### config.mk
export PLATFORM = ihp-sg13g2
export DESIGN_NAME = mem_stage_sram_ctrl_flat
export DESIGN_NICKNAME = d
export VERILOG_FILES = /design/src/rtl/mips_pkg.sv /design/src/rtl/mem_stage_sram_ctrl_if.sv /design/src/rtl/wait_counter.sv /design/src/rtl/mem_stage_sram_ctrl.sv /design/src/flat_wrapper.sv
export SDC_FILE = /design/constraint.sdc
export NUM_CORES = 1
export LEC_CHECK = 0
export BUFFER_PORTS_ARGS = -buffer_cell sg13g2_buf_2
export CAP_MARGIN = 40
export CORE_UTILIZATION = 42
export CTS_BUF_LIST = sg13g2_buf_4
export CTS_CLUSTER_SIZE = 6
export DETAILED_ROUTE_END_ITERATION = 10
export PLACE_DENSITY = 0.76
export SYNTH_ARGS = -nofsm -noshare
export SYNTH_HDL_FRONTEND = slang
export SYNTH_SLANG_ARGS = --single-unit
### constraint.sdc
create_clock -name clk -period 1.4 [get_ports clk]
set_input_delay 0.28 -clock clk [delete_from_list [all_inputs] [get_ports clk]]
set_output_delay 0.28 -clock clk [all_outputs]
set_load 0.005 [all_outputs]
### src/rtl/mips_pkg.sv
// mips_pkg: shared types and widths for the MIPS pipeline memory stage.
//   mem_state_e : data-memory controller FSM states (IDLE, LO, HI, DONE)
//   DEST_W      : destination register index width
//   WORD_W      : datapath word width
package mips_pkg;
   typedef enum logic [1:0] {IDLE, LO, HI, DONE} mem_state_e;
   localparam int DEST_W = 4;
   localparam int WORD_W = 32;
endpackage

### src/rtl/mem_stage_sram_ctrl_if.sv
// mem_stage_sram_ctrl_if: halfword SRAM bus.
//   sram_addr   : halfword address (controller -> SRAM)
//   sram_dq_out : write data       (controller -> SRAM)
//   sram_we_n   : active-low write (controller -> SRAM)
//   sram_dq_in  : read data        (SRAM -> controller)
interface mem_stage_sram_ctrl_if #(parameter int SRAM_AW = 18);
   logic [SRAM_AW-1:0] sram_addr;
   logic [15:0]        sram_dq_out;
   logic [15:0]        sram_dq_in;
   logic               sram_we_n;
   modport master (output sram_addr, sram_dq_out, sram_we_n, input sram_dq_in);
   modport slave  (input sram_addr, sram_dq_out, sram_we_n, output sram_dq_in);
endinterface

### src/rtl/wait_counter.sv
// wait_counter: wait-state counter with terminal-count flag, for wait-stated peripherals.
//   clk, rst : clock, asynchronous active-low reset
//   clr      : reload the start value
//   en       : advance one step; reloads the start value after the terminal count
//   cnt, tc  : current count, terminal-count flag
// DOWN=0 counts 0..TERM, DOWN=1 counts TERM..0.
module wait_counter #(
   parameter int           W    = 4,
   parameter logic [W-1:0] TERM = '1,
   parameter bit           DOWN = 1'b0
) (
   input  logic         clk,
   input  logic         rst,
   input  logic         clr,
   input  logic         en,
   output logic [W-1:0] cnt,
   output logic         tc
);
   localparam logic [W-1:0] START = DOWN ? TERM : '0;
   localparam logic [W-1:0] LAST  = DOWN ? '0 : TERM;
   assign tc = cnt == LAST;
   always_ff @(posedge clk or negedge rst)
      if (!rst) cnt <= START;
      else if (clr) cnt <= START;
      else if (en) cnt <= tc ? START : DOWN ? cnt - 1'b1 : cnt + 1'b1;
endmodule

### src/rtl/mem_stage_sram_ctrl.sv
// mem_stage_sram_ctrl: MEM-stage data memory controller on a 16-bit wait-stated SRAM.
//   clk, rst                       : clock, asynchronous active-low reset
//   WB_en_in .. Dest_in            : EX/MEM register outputs
//   WB_en, MEM_R_en, ALU_result,
//   Dest, Mem_read_value           : MEM/WB register inputs
//   freeze                         : stalls every pipeline register during an access
//   sram                           : halfword SRAM bus (master side)
// A word access is a LO halfword then a HI halfword, each held WAIT_CYCLES cycles.
module mem_stage_sram_ctrl
   import mips_pkg::*;
#(
   parameter int WAIT_CYCLES = 4,
   parameter int SRAM_AW     = 18
) (
   input  logic              clk,
   input  logic              rst,
   input  logic              WB_en_in,
   input  logic              MEM_R_en_in,
   input  logic              MEM_W_en_in,
   input  logic [WORD_W-1:0] ALU_result_in,
   input  logic [WORD_W-1:0] ST_val_in,
   input  logic [DEST_W-1:0] Dest_in,
   output logic              WB_en,
   output logic              MEM_R_en,
   output logic [WORD_W-1:0] ALU_result,
   output logic [DEST_W-1:0] Dest,
   output logic [WORD_W-1:0] Mem_read_value,
   output logic              freeze,
   mem_stage_sram_ctrl_if.master sram
);
   mem_state_e        state, state_nx;
   logic [3:0]        wcnt, wcnt_nx;
   logic              tc, req, busy, op_wr, op_wr_nx, we_n_nx;
   logic [WORD_W-1:0] rdata;

   assign req            = MEM_R_en_in | MEM_W_en_in;
   assign busy           = state == LO || state == HI;
   assign WB_en          = WB_en_in;
   assign MEM_R_en       = MEM_R_en_in;
   assign ALU_result     = ALU_result_in;
   assign Dest           = Dest_in;
   assign Mem_read_value = rdata;
   assign freeze         = rst & ((state == IDLE & req) | busy);

   wait_counter #(.W(4), .TERM(4'(WAIT_CYCLES - 1))) u_wcnt (
      .clk(clk), .rst(rst), .clr(state == IDLE), .en(busy), .cnt(wcnt), .tc(tc)
   );

   // DONE always returns to IDLE, so a request still held on the inputs
   // cannot restart the access it just completed.
   // The write strobe is registered, so it is derived from next-cycle state/count.
   always_comb begin
      state_nx = state == IDLE ? (req ? LO : IDLE) :
                 state == LO   ? (tc ? HI : LO) :
                 state == HI   ? (tc ? DONE : HI) : IDLE;
      op_wr_nx = (state == IDLE && req) ? MEM_W_en_in & ~MEM_R_en_in : op_wr;
      wcnt_nx  = (state == IDLE || tc) ? 4'd0 : wcnt + 4'd1;
      we_n_nx  = !(op_wr_nx && (state_nx == LO || state_nx == HI) && wcnt_nx < 4'(WAIT_CYCLES - 1));
   end

   always_ff @(posedge clk or negedge rst) begin
      if (!rst) begin
         state            <= IDLE;
         op_wr            <= 1'b0;
         rdata            <= '0;
         sram.sram_addr   <= '0;
         sram.sram_dq_out <= '0;
         sram.sram_we_n   <= 1'b1;
      end else begin
         state            <= state_nx;
         op_wr            <= op_wr_nx;
         sram.sram_we_n   <= we_n_nx;
         sram.sram_dq_out <= state_nx == HI ? ST_val_in[31:16] : state_nx == LO ? ST_val_in[15:0] : '0;
         if (state == IDLE && req) sram.sram_addr <= {ALU_result_in[SRAM_AW:2], 1'b0};
         else if (state == LO && tc) sram.sram_addr[0] <= 1'b1;
         if (state == LO && tc && !op_wr) rdata[15:0] <= sram.sram_dq_in;
         if (state == HI && tc && !op_wr) rdata[31:16] <= sram.sram_dq_in;
      end
   end
endmodule

### src/flat_wrapper.sv
// flat-port wrapper written by rule: the top's interface ports become plain ports
module mem_stage_sram_ctrl_flat import mips_pkg::*;
#(
   parameter int WAIT_CYCLES = 4,
   parameter int SRAM_AW     = 18
)
  (clk, rst, WB_en_in, MEM_R_en_in, MEM_W_en_in, ALU_result_in, ST_val_in, Dest_in, WB_en, MEM_R_en, ALU_result, Dest, Mem_read_value, freeze, sram_sram_addr, sram_sram_dq_out, sram_sram_we_n, sram_sram_dq_in);
  mem_stage_sram_ctrl_if #(.SRAM_AW(SRAM_AW)) sram_i ();
  input  logic clk;
  input  logic rst;
  input  logic WB_en_in;
  input  logic MEM_R_en_in;
  input  logic MEM_W_en_in;
  input  logic [WORD_W-1:0] ALU_result_in;
  input  logic [WORD_W-1:0] ST_val_in;
  input  logic [DEST_W-1:0] Dest_in;
  output logic WB_en;
  output logic MEM_R_en;
  output logic [WORD_W-1:0] ALU_result;
  output logic [DEST_W-1:0] Dest;
  output logic [WORD_W-1:0] Mem_read_value;
  output logic freeze;
  output wire logic [$bits(sram_i.sram_addr)-1:0] sram_sram_addr;
  output wire logic [$bits(sram_i.sram_dq_out)-1:0] sram_sram_dq_out;
  output wire logic [$bits(sram_i.sram_we_n)-1:0] sram_sram_we_n;
  input wire logic [$bits(sram_i.sram_dq_in)-1:0] sram_sram_dq_in;
  assign sram_sram_addr = sram_i.sram_addr;
  assign sram_sram_dq_out = sram_i.sram_dq_out;
  assign sram_sram_we_n = sram_i.sram_we_n;
  assign sram_i.sram_dq_in = sram_sram_dq_in;
  mem_stage_sram_ctrl #(.WAIT_CYCLES(WAIT_CYCLES), .SRAM_AW(SRAM_AW)) u_core (.clk(clk), .rst(rst), .WB_en_in(WB_en_in), .MEM_R_en_in(MEM_R_en_in), .MEM_W_en_in(MEM_W_en_in), .ALU_result_in(ALU_result_in), .ST_val_in(ST_val_in), .Dest_in(Dest_in), .WB_en(WB_en), .MEM_R_en(MEM_R_en), .ALU_result(ALU_result), .Dest(Dest), .Mem_read_value(Mem_read_value), .freeze(freeze), .sram(sram_i));
endmodule
==> out/metrics.csv, run 1 <==
metric,value,unit
grt_pass1_vias,2561,
finalHoldViolations,0,
startpoint_type,flop,
critPathKind,reg2out,
synth_warnings,1,
hold_path_class,in2reg,
p_per_area,1061,nW/um^2
crit_family,buffers and inverters,
multi_input_area,1635,sq um
vias,2395,
whs,0.1653,ns
worstPathRequired,1.12,ns
postRouteAntennaNets,0,
grt.total_usage,7.431,%
seqPwrFrac,59.1,%
dieArea,23200,sq um
drt-initial-drc-count,78,
detail_route.vias_per_cell,5.557,
synth_nets,359,
cts_made_buffers,17,
cp_slowest_stage_delay,0.22,ns
slew_headroom,88.66,%
ys_types,24,
p_int,5972,uW
drt-pass1-iter-count,4,
power,7760,uW
grt_pass1_wl,18990,microns
worst-r2r-cell-count,5,
syn_area,5779,sq um
cp_max_fo,4,
status,"complete, but fails checks",
vdd_drop_max,14.01,mV
critPathArrivalTime,1.03,ns
final_area,7316,sq um
setup_ws,0.09066,ns
insertion_delay,0.28,ns
rr_endpoint,u_core.Mem_read_value[13],
switching_share,23.03,%
path_cells,buf_8 -> nand2b_2 -> nand2_2 -> o21ai_1 -> inv_1 -> buf_2,
ios,195,
drive_gt1_share,43.62,%
io_buffers,154,
min_delay_path_depth,3,
synth_comb_area_leader,multiplexers,
power.switching,1787,uW
totalWireLength,12700,microns
synthSimpleGateAreaFrac,4.867,%
period_share,93.52,%
coreArea,13230,sq um
antenna_found_initial,0,
hpwlAfterDp,10500,microns
diodes,0,
start_util,43.69,%
cts_tree,done,
fin_crit,1.309,ns
drv_fanout,1,
cap_violations,0,
post_drt_wl_per_cell,29.47,microns
violations,fanout limit,
preCtsSetupSlack,0.1674,ns
worstMarginPinSlew,0.2843,ns
finalMaxSlewViolations,0,
cts.sinks,74,
ff2ff_setup_slack,0.14,ns
place_area,6971,sq um
globalplace.congestion,0.5798,
ctsHtreeMaxLevel,4,
grt_max_degree,17,
nWellTaps,0,
final_cell_mix,"buf_2, dfrbpq_1, mux2_1",
min_from,ST_val_in[5],
fin_nets,516,
rows,30,
synth_compound_area_share,7.535,%
reg2reg_from,u_core.u_wcnt.cnt[0],
power.clock.fraction,11.9,%
place_inst,403,
holdPathEnd,u_core.sram.sram_dq_out[5],
drc,0,
path_clk_slew,0.04,ns
seqCellArea,3627,sq um
die_h,152.3,microns
power.leakage,0.4200,uW
die_w,152.3,microns
area_growth_syn_to_layout,26.59,%
seq_area_frac_synth,62.73,%
muxShareOfSynthArea,15.70,%
clock_path_buffers,2,
p_comb_share,29.0,%
slowest_stage,dfrbpq_2,
overflow,0,
nFillCells,701,
clock-root-buffer,buf_4,
syn_inst,270,
finalNonFillerCells,431,
skew,0.005294,ns
syn_avg_cell_area,21.40,sq um
setup_violations,0,
holdBufCountCts,0,
critical_path_buf_inv_count,3,
mostFrequentLayoutCell,buf_2,
synth_seq_cells,74,
end_kind,primary output,
max_clock_freq,763.7,MHz
synth_xor_area_share,0,%
how the worst max path moves through the flow:
stage / from / to / slack, ns / depth (start not counted)
after CTS: u_core.state[0] / freeze / 0.01 / 6
after floorplan: u_core.state[0] / freeze / 0.27 / 7
after global routing: u_core.state[0] / freeze / -0.01 / 6
after detailed placement: u_core.u_wcnt.cnt[0] / u_core.Mem_read_value[13] / 0.17 / 5
final: u_core.state[0] / freeze / 0.09 / 6
after global placement: u_core.u_wcnt.cnt[0] / u_core.Mem_read_value[3] / 0.16 / 5
through the flow:
stage / util, % / setup TNS [ns]
3_3_place_gp: 52.70 / 0
4_1_cts: 54.92 / 0
3_5_place_dp: 52.70 / 0
6_report: 55.31 / 0
5_1_grt: 55.31 / -0.01018
2_1_floorplan: - / 0
registers in the layout, summed over array words and instances (netlist names):
signal,cells
u_core.Mem_read_value,32
u_core.op_wr,1
u_core.sram.sram_addr,18
u_core.sram.sram_dq_out,16
u_core.sram.sram_we_n,1
u_core.state,2
u_core.u_wcnt.cnt,4
final cells by class:
class	count	area share (%)
flip-flops and latches	74	49.58
repair buffers	187	22.69
multi-input cells	126	22.35
clock buffers	17	3.373
inverters	21	1.562
clock inverters	6	0.4464
cells in the mapped netlist:
cell type	number	area share [%]
nor3_1	2	0.31
and2_1	1	0.16
nand3_1	2	0.31
mux2_1	50	16
inv_1	21	2.0
nand2b_1	4	0.63
and2_2	1	0.19
buf_1	40	5.0
a21oi_1	9	1.4
a21o_1	1	0.22
nand4_1	1	0.19
nor2_2	2	0.38
nand2_1	4	0.50
nand2b_2	2	0.50
nor2b_1	1	0.16
nor2_1	5	0.63
buf_8	3	1.2
dfrbpq_1	74	63
buf_2	6	0.94
o21ai_1	36	5.7
nor3_2	1	0.28
or4_1	1	0.25
a221oi_1	1	0.25
nand2_2	2	0.38
per-layer routing:
layer   wire length (microns)  track usage, %
Metal2                   6839           18.19
Metal3                   5783           12.09
Metal4                     77          0.1761
Metal5                      0               0
worst reg2reg max path, stage delays in order, from the launching register on:
cell	delay [ns]
dfrbpq_1	0.25
nand2_2	0.11
or4_1	0.25
nor2_2	0.11
buf_1	0.22
mux2_1	0.21
what timing repair did:
action | 4_1_cts | 5_1_grt
setup endpoints to repair | 1 | 1
pin swaps | 1 | 1
resized for setup | 3 | 3
setup buffers | 1 | 4
cells by family (layout without fill, tap and decap cells):
| group | Yosys count | count (layout) |
|---|---|---|
| multiplexers | 50 | 50 |
| AND/OR/NAND/NOR | 29 | 29 |
| buffers and inverters | 70 | 231 |
| flip-flops | 74 | 74 |
| AO/OA/AOI/OAI | 47 | 47 |
power groups by stage:
stage | registers, uW | clock network [uW] | logic [uW]
floorplan | 4560 | 0 | 1140
finish | 4590 | 925 | 2250
detailed placement | 4620 | 0 | 2210
global placement | 4590 | 0 | 2160
CTS | 4590 | 948 | 2230
global route | 4660 | 1040 | 2470
No activity file was read; power rests on OpenSTA's default activity.
==> run 2, diff against run 1 <==
BUFFER_PORTS_ARGS = default   (was -buffer_cell sg13g2_buf_2)
DONT_BUFFER_PORTS = 1   (was default)
PLACE_DENSITY = default   (was 0.76)
==> run 2 against run 1 <==
  * Non-clock buffer count shrank 168
  * Total power shrank 9.0%
  * Clock power grew 0.5%
  * Sequential power grew 3%
  * Via count shrank 25%
  * Largest power group unchanged
  * Combinational power shrank 38%
  * Wire length shrank 19%
  * Clock skew grew 0.0038 ns
  * Global-route usage shrank 1.5 points
  * The flow still finishes with violations (fanout limit)
==> out/metrics.csv, run 2 (synthesized netlist as in run 1, its figures left out) <==
metric,value,unit,change
totalWireLength,10320,microns,-19%
fin_nets,348,,-33%
largest_reg_flops,32,,unchanged
path_cells,buf_4 -> nand2b_2 -> nand2_1 -> o21ai_1 -> inv_1,,
post_drt_wl_per_cell,39.24,microns,+33%
drv_fanout,1,,unchanged
worstPathRequired,1.12,ns,about the same
grt_max_degree,76,,+59
drt-initial-drc-count,139,,+78%
place_area,5547,sq um,-20%
vdd_drop_max,7.258,mV,-48%
ios,195,,unchanged
area_growth_syn_to_layout,1.319,%,
setup_violations,0,,unchanged
holdBufCountCts,0,,unchanged
io_buffers,0,,-100%
nWellTaps,0,,unchanged
cp_slowest_stage_delay,0.22,ns,about the same
slew_headroom,90.02,%,+1.4 points
critPathKind,reg2out,,
overflow,0,,unchanged
rsz0062_at_grt,no,,
globalplace.congestion,0.5716,,-1.4%
drive_gt1_share,12.93,%,-31 points
grt_pass1_vias,1878,,-27%
final_cell_mix,"dfrbpq_1, mux2_1, o21ai_1",,
insertion_delay,0.28,ns,about the same
rows,30,,unchanged
violations,fanout limit,,
end_kind,primary output,,
detail_route.vias_per_cell,6.825,,+23%
fin_tns_setup,0,ns,unchanged
vias,1795,,-25%
drt-pass1-iter-count,4,,unchanged
diodes,0,,unchanged
worstMarginPinSlew,0.2503,ns,-0.03403 ns
finalMaxSlewViolations,0,,unchanged
grt_pass1_wl,14860,microns,-22%
hpwlAfterDp,7987,microns,-24%
clock_path_buffers,2,,unchanged
antenna_found_initial,0,,unchanged
fin_util,44.27,%,-11 points
mostFrequentLayoutCell,dfrbpq_1,,
p_per_area,1206,nW/um^2,+14%
status,"complete, but fails checks",,
cp_max_fo,7,,+3
critical_path_buf_inv_count,2,,-1
dieArea,23200,sq um,unchanged
drc,0,,unchanged
cts_tree,done,,
start_util,43.69,%,unchanged
critPathArrivalTime,1.00,ns,-0.03 ns
final_area,5855,sq um,-20%
path_clk_slew,0.04,ns,about the same
ctsHtreeMaxLevel,4,,unchanged
max_clock_freq,779.5,MHz,+2.1%
fin_crit,1.283,ns,-0.02652 ns
die_h,152.3,microns,unchanged
crit_family,flip-flops,,
finalHoldViolations,0,,unchanged
grt.total_usage,5.963,%,-1.5 points
die_w,152.3,microns,unchanged
period_share,91.63,%,-1.9 points
power.leakage,0.4960,uW,+18%
startpoint_type,flop,,
postRouteAntennaNets,0,,unchanged
cts_made_buffers,17,,unchanged
cap_violations,0,,unchanged
skew,0.009085,ns,+0.003791 ns
clock-root-buffer,buf_4,,
cts.sinks,74,,unchanged
hold_path_class,in2async,,
slowest_stage,dfrbpq_1,,
coreArea,13230,sq um,unchanged
run 2: cell count changes in the layout (fill, tap and decap cells not counted), sizes merged:
cell  delta
buf    -168
run 2: where the power goes:
part           switching [uW]  internal [uW]
Sequential                484           4250
Clock                     475            454
Combinational             601            792
run 2: per-stage QoR:
step	std cells	hold slack (ns)	power [uW]	setup WS, ns
2_1_floorplan	270	0.2771	5693	0.2673
3_3_place_gp	239	0.3040	6143	0.2156
3_5_place_dp	239	0.3189	6170	0.1709
4_1_cts	262	0.08549	7112	0.03039
5_1_grt	263	0.06936	7410	0.003869
6_report	263	0.1009	7061	0.1172
run 2: worst paths after layout:
check / start / end / slack [ns] / cells after the start
setup / recovery: u_core.state[0] / freeze / 0.12 / 5
hold / removal: rst / u_core.Mem_read_value[6] / 0.10 / 0
setup reg to reg: u_core.state[1] / u_core.Mem_read_value[7] / 0.14 / 5
hold reg to reg: u_core.sram.sram_addr[0] / u_core.sram.sram_addr[0] / 0.32 / 2
max in group asynchronous: rst / u_core.u_wcnt.cnt[2] / 1.25 / 0
min in group clk: ST_val_in[11] / u_core.sram.sram_dq_out[11] / 0.10 / 2
run 2: timing repair:
action | in CTS | in global routing
setup buffers | 0 | 1
pin swaps | 0 | 0
setup endpoints to repair | 1 | 1
resized for setup | 2 | 4
run 2: final cells by class:
type | count | area (sq um)
fill | 751 | 7372
clock inverter | 6 | 32.66
sequential | 74 | 3625
clock buffer | 17 | 246.8
inverter | 21 | 114.3
timing repair buffer | 19 | 205.0
multi-input combinational | 126 | 1631
run 2: routing by layer:
metal / wire length, microns / global-route usage (%) / up-vias
Metal5: 0 / 0 / -
Metal3: 5241 / 10.81 / 32
Metal4: 80 / 0.1174 / 0
Metal2: 4997 / 13.17 / 857
Metal1: - / - / 906
==> run 3, diff against run 2 <==
--- a/config.mk
+++ b/config.mk
@@ -13,2 +13,3 @@
 export DONT_BUFFER_PORTS = 1
+export SKIP_CTS_REPAIR_TIMING = 1
 export SYNTH_ARGS = -nofsm -noshare
==> constraint.sdc (replaced) <==
create_clock -name clk -period 1.4 [get_ports clk]
set_input_delay 0.07 -clock clk [delete_from_list [all_inputs] [get_ports clk]]
set_output_delay 0.07 -clock clk [all_outputs]
set_load 0.005 [all_outputs]
==> run 3 against run 2 <==
  * The flow still finishes with violations (fanout limit)
  * Global-route usage is 0.17 points higher
  * Die area stayed put
  * Wire length is 16% higher
  * Clock-buffer cell count stayed put
==> out/metrics.csv, run 3 (synthesized netlist as in run 1, its figures left out) <==
metric,value,unit,change
insertion_delay,0.28,ns,about the same
fin_nets,416,,+20%
p_per_area,1031,nW/um^2,-14%
dieArea,23200,sq um,unchanged
largest_reg_flops,32,,unchanged
finalMaxSlewViolations,0,,unchanged
hold_path_class,in2async,,
drive_gt1_share,9.366,%,-3.6 points
setup_violations,0,,unchanged
antenna_found_initial,0,,unchanged
critPathKind,reg2reg,,
overflow,0,,unchanged
path_clk_slew,0.05,ns,about the same
seqPwrFrac,66.3,%,-0.8 points
power.switching,1621,uW,+3.8%
coreArea,13230,sq um,unchanged
vdd_drop_max,10.42,mV,+44%
drv_fanout,2,,+1
drt-pass1-iter-count,4,,unchanged
skew,0.006428,ns,-0.002657 ns
p_int,5550,uW,+0.93%
fin_util,52.57,%,+8.3 points
rows,30,,unchanged
critPathArrivalTime,1.40,ns,+0.40 ns
violations,fanout limit,,
grt_max_degree,76,,unchanged
cts.sinks,74,,unchanged
mostFrequentLayoutCell,dfrbpq_1,,
end_kind,flop,,
final_area,6953,sq um,+19%
fin_crit,1.237,ns,-0.04591 ns
ios,195,,unchanged
die_h,152.3,microns,unchanged
finalHoldViolations,0,,unchanged
globalplace.congestion,0.5639,,-1.3%
vias,2114,,+18%
ctsHtreeMaxLevel,4,,unchanged
place_area,5516,sq um,-0.56%
status,"complete, but fails checks",,
cp_max_fo,8,,+1
drc,0,,unchanged
hpwlAfterDp,7893,microns,-1.2%
clock-root-buffer,buf_4,,
fin_tns_setup,0,ns,unchanged
cts_tree,done,,
post_drt_wl_per_cell,36.28,microns,-7.5%
worstMarginPinSlew,0.2430,ns,-0.007314 ns
nWellTaps,0,,unchanged
startpoint_type,flop,,
power.clock.fraction,12.9,%,-0.3 points
drt-initial-drc-count,101,,-27%
slew_headroom,90.31,%,+0.29 points
io_buffers,0,,unchanged
power.leakage,0.4590,uW,-7.4%
cap_violations,0,,unchanged
rsz0062_at_grt,no,,
grt.total_usage,6.133,%,+0.17 points
postRouteAntennaNets,0,,unchanged
detail_route.vias_per_cell,6.387,,-6.4%
worstPathRequired,1.56,ns,+0.44 ns
clock_path_buffers,2,,unchanged
cts_made_buffers,17,,unchanged
period_share,88.35,%,-3.3 points
max_clock_freq,808.5,MHz,+3.7%
p_comb_share,20.8,%,+1.1 points
totalWireLength,12010,microns,+16%
final_cell_mix,"dfrbpq_1, dlygate4sd3_1, mux2_1",,
diodes,0,,unchanged
start_util,43.69,%,unchanged
grt_pass1_vias,1916,,+2.0%
grt_pass1_wl,15160,microns,+2.0%
area_growth_syn_to_layout,20.31,%,
die_w,152.3,microns,unchanged
switching_share,22.60,%,+0.49 points
run 3: changes by cell type in the layout (fill, tap and decap cells not counted), sizes merged:
cell and change:
dlygate4sd3 +68
run 3: layout make-up:
class	count	area [sq um]
Clock inverter	6	32.66
Fill cell	648	6274
Multi-Input combinational cell	126	1624
Clock buffer	17	246.8
Inverter	21	114.3
Sequential cell	74	3625
Timing Repair Buffer	87	1310
run 3: worst paths after layout:
check | startpoint | endpoint | slack, ns | cells after the start
worst max-delay path | u_core.u_wcnt.cnt[0] | u_core.Mem_read_value[29] | 0.16 | 5
worst min-delay path | rst | u_core.Mem_read_value[22] | 0.04 | 1
worst max register to register | u_core.u_wcnt.cnt[0] | u_core.Mem_read_value[29] | 0.16 | 5
worst min register to register | u_core.sram.sram_addr[0] | u_core.sram.sram_addr[0] | 0.32 | 2
max in group asynchronous | rst | u_core.state[0] | 0.92 | 1
min in group clk | MEM_W_en_in | u_core.state[0] | 0.10 | 4
run 3: metrics by stage:
step	setup WS, ns	hold slack [ns]	total power [uW]	cells
finish	0.1631	0.04272	7171	331
detailed placement	0.1472	0.1400	6117	239
global placement	0.1896	0.1400	6097	239
floorplan	0.3018	0.1670	5693	270
global route	0.05404	-0.03228	7556	331
CTS	0.06040	-0.1330	7054	262
run 3: layer usage:
| layer | share of wire, % | up-vias | track usage [%] | routed length (microns) |
|---|---|---|---|---|
| Metal5 | 0 | - | 0 | 0 |
| Metal4 | 2.6 | 0 | 0.1174 | 312 |
| Metal3 | 47 | 63 | 10.90 | 5692 |
| Metal2 | 50 | 1008 | 13.83 | 6002 |
| Metal1 | - | 1043 | - | - |
run 3: power groups by stage:
| stage | Sequential (uW) | Combinational [uW] | Clock [uW] |
|---|---|---|---|
| after floorplan | 4560 | 1140 | 0 |
| after global placement | 4810 | 1280 | 0 |
| after CTS | 4780 | 1310 | 961 |
| final | 4750 | 1490 | 928 |
| after detailed placement | 4810 | 1310 | 0 |
| after global routing | 4850 | 1660 | 1050 |
run 3: worst max-delay path: stages, from the launching register on:
cell and delay, ns:
dfrbpq_1 0.24, and2_2 0.16, nand2_2 0.08, nor3_2 0.22, buf_2 0.21, mux2_1 0.19
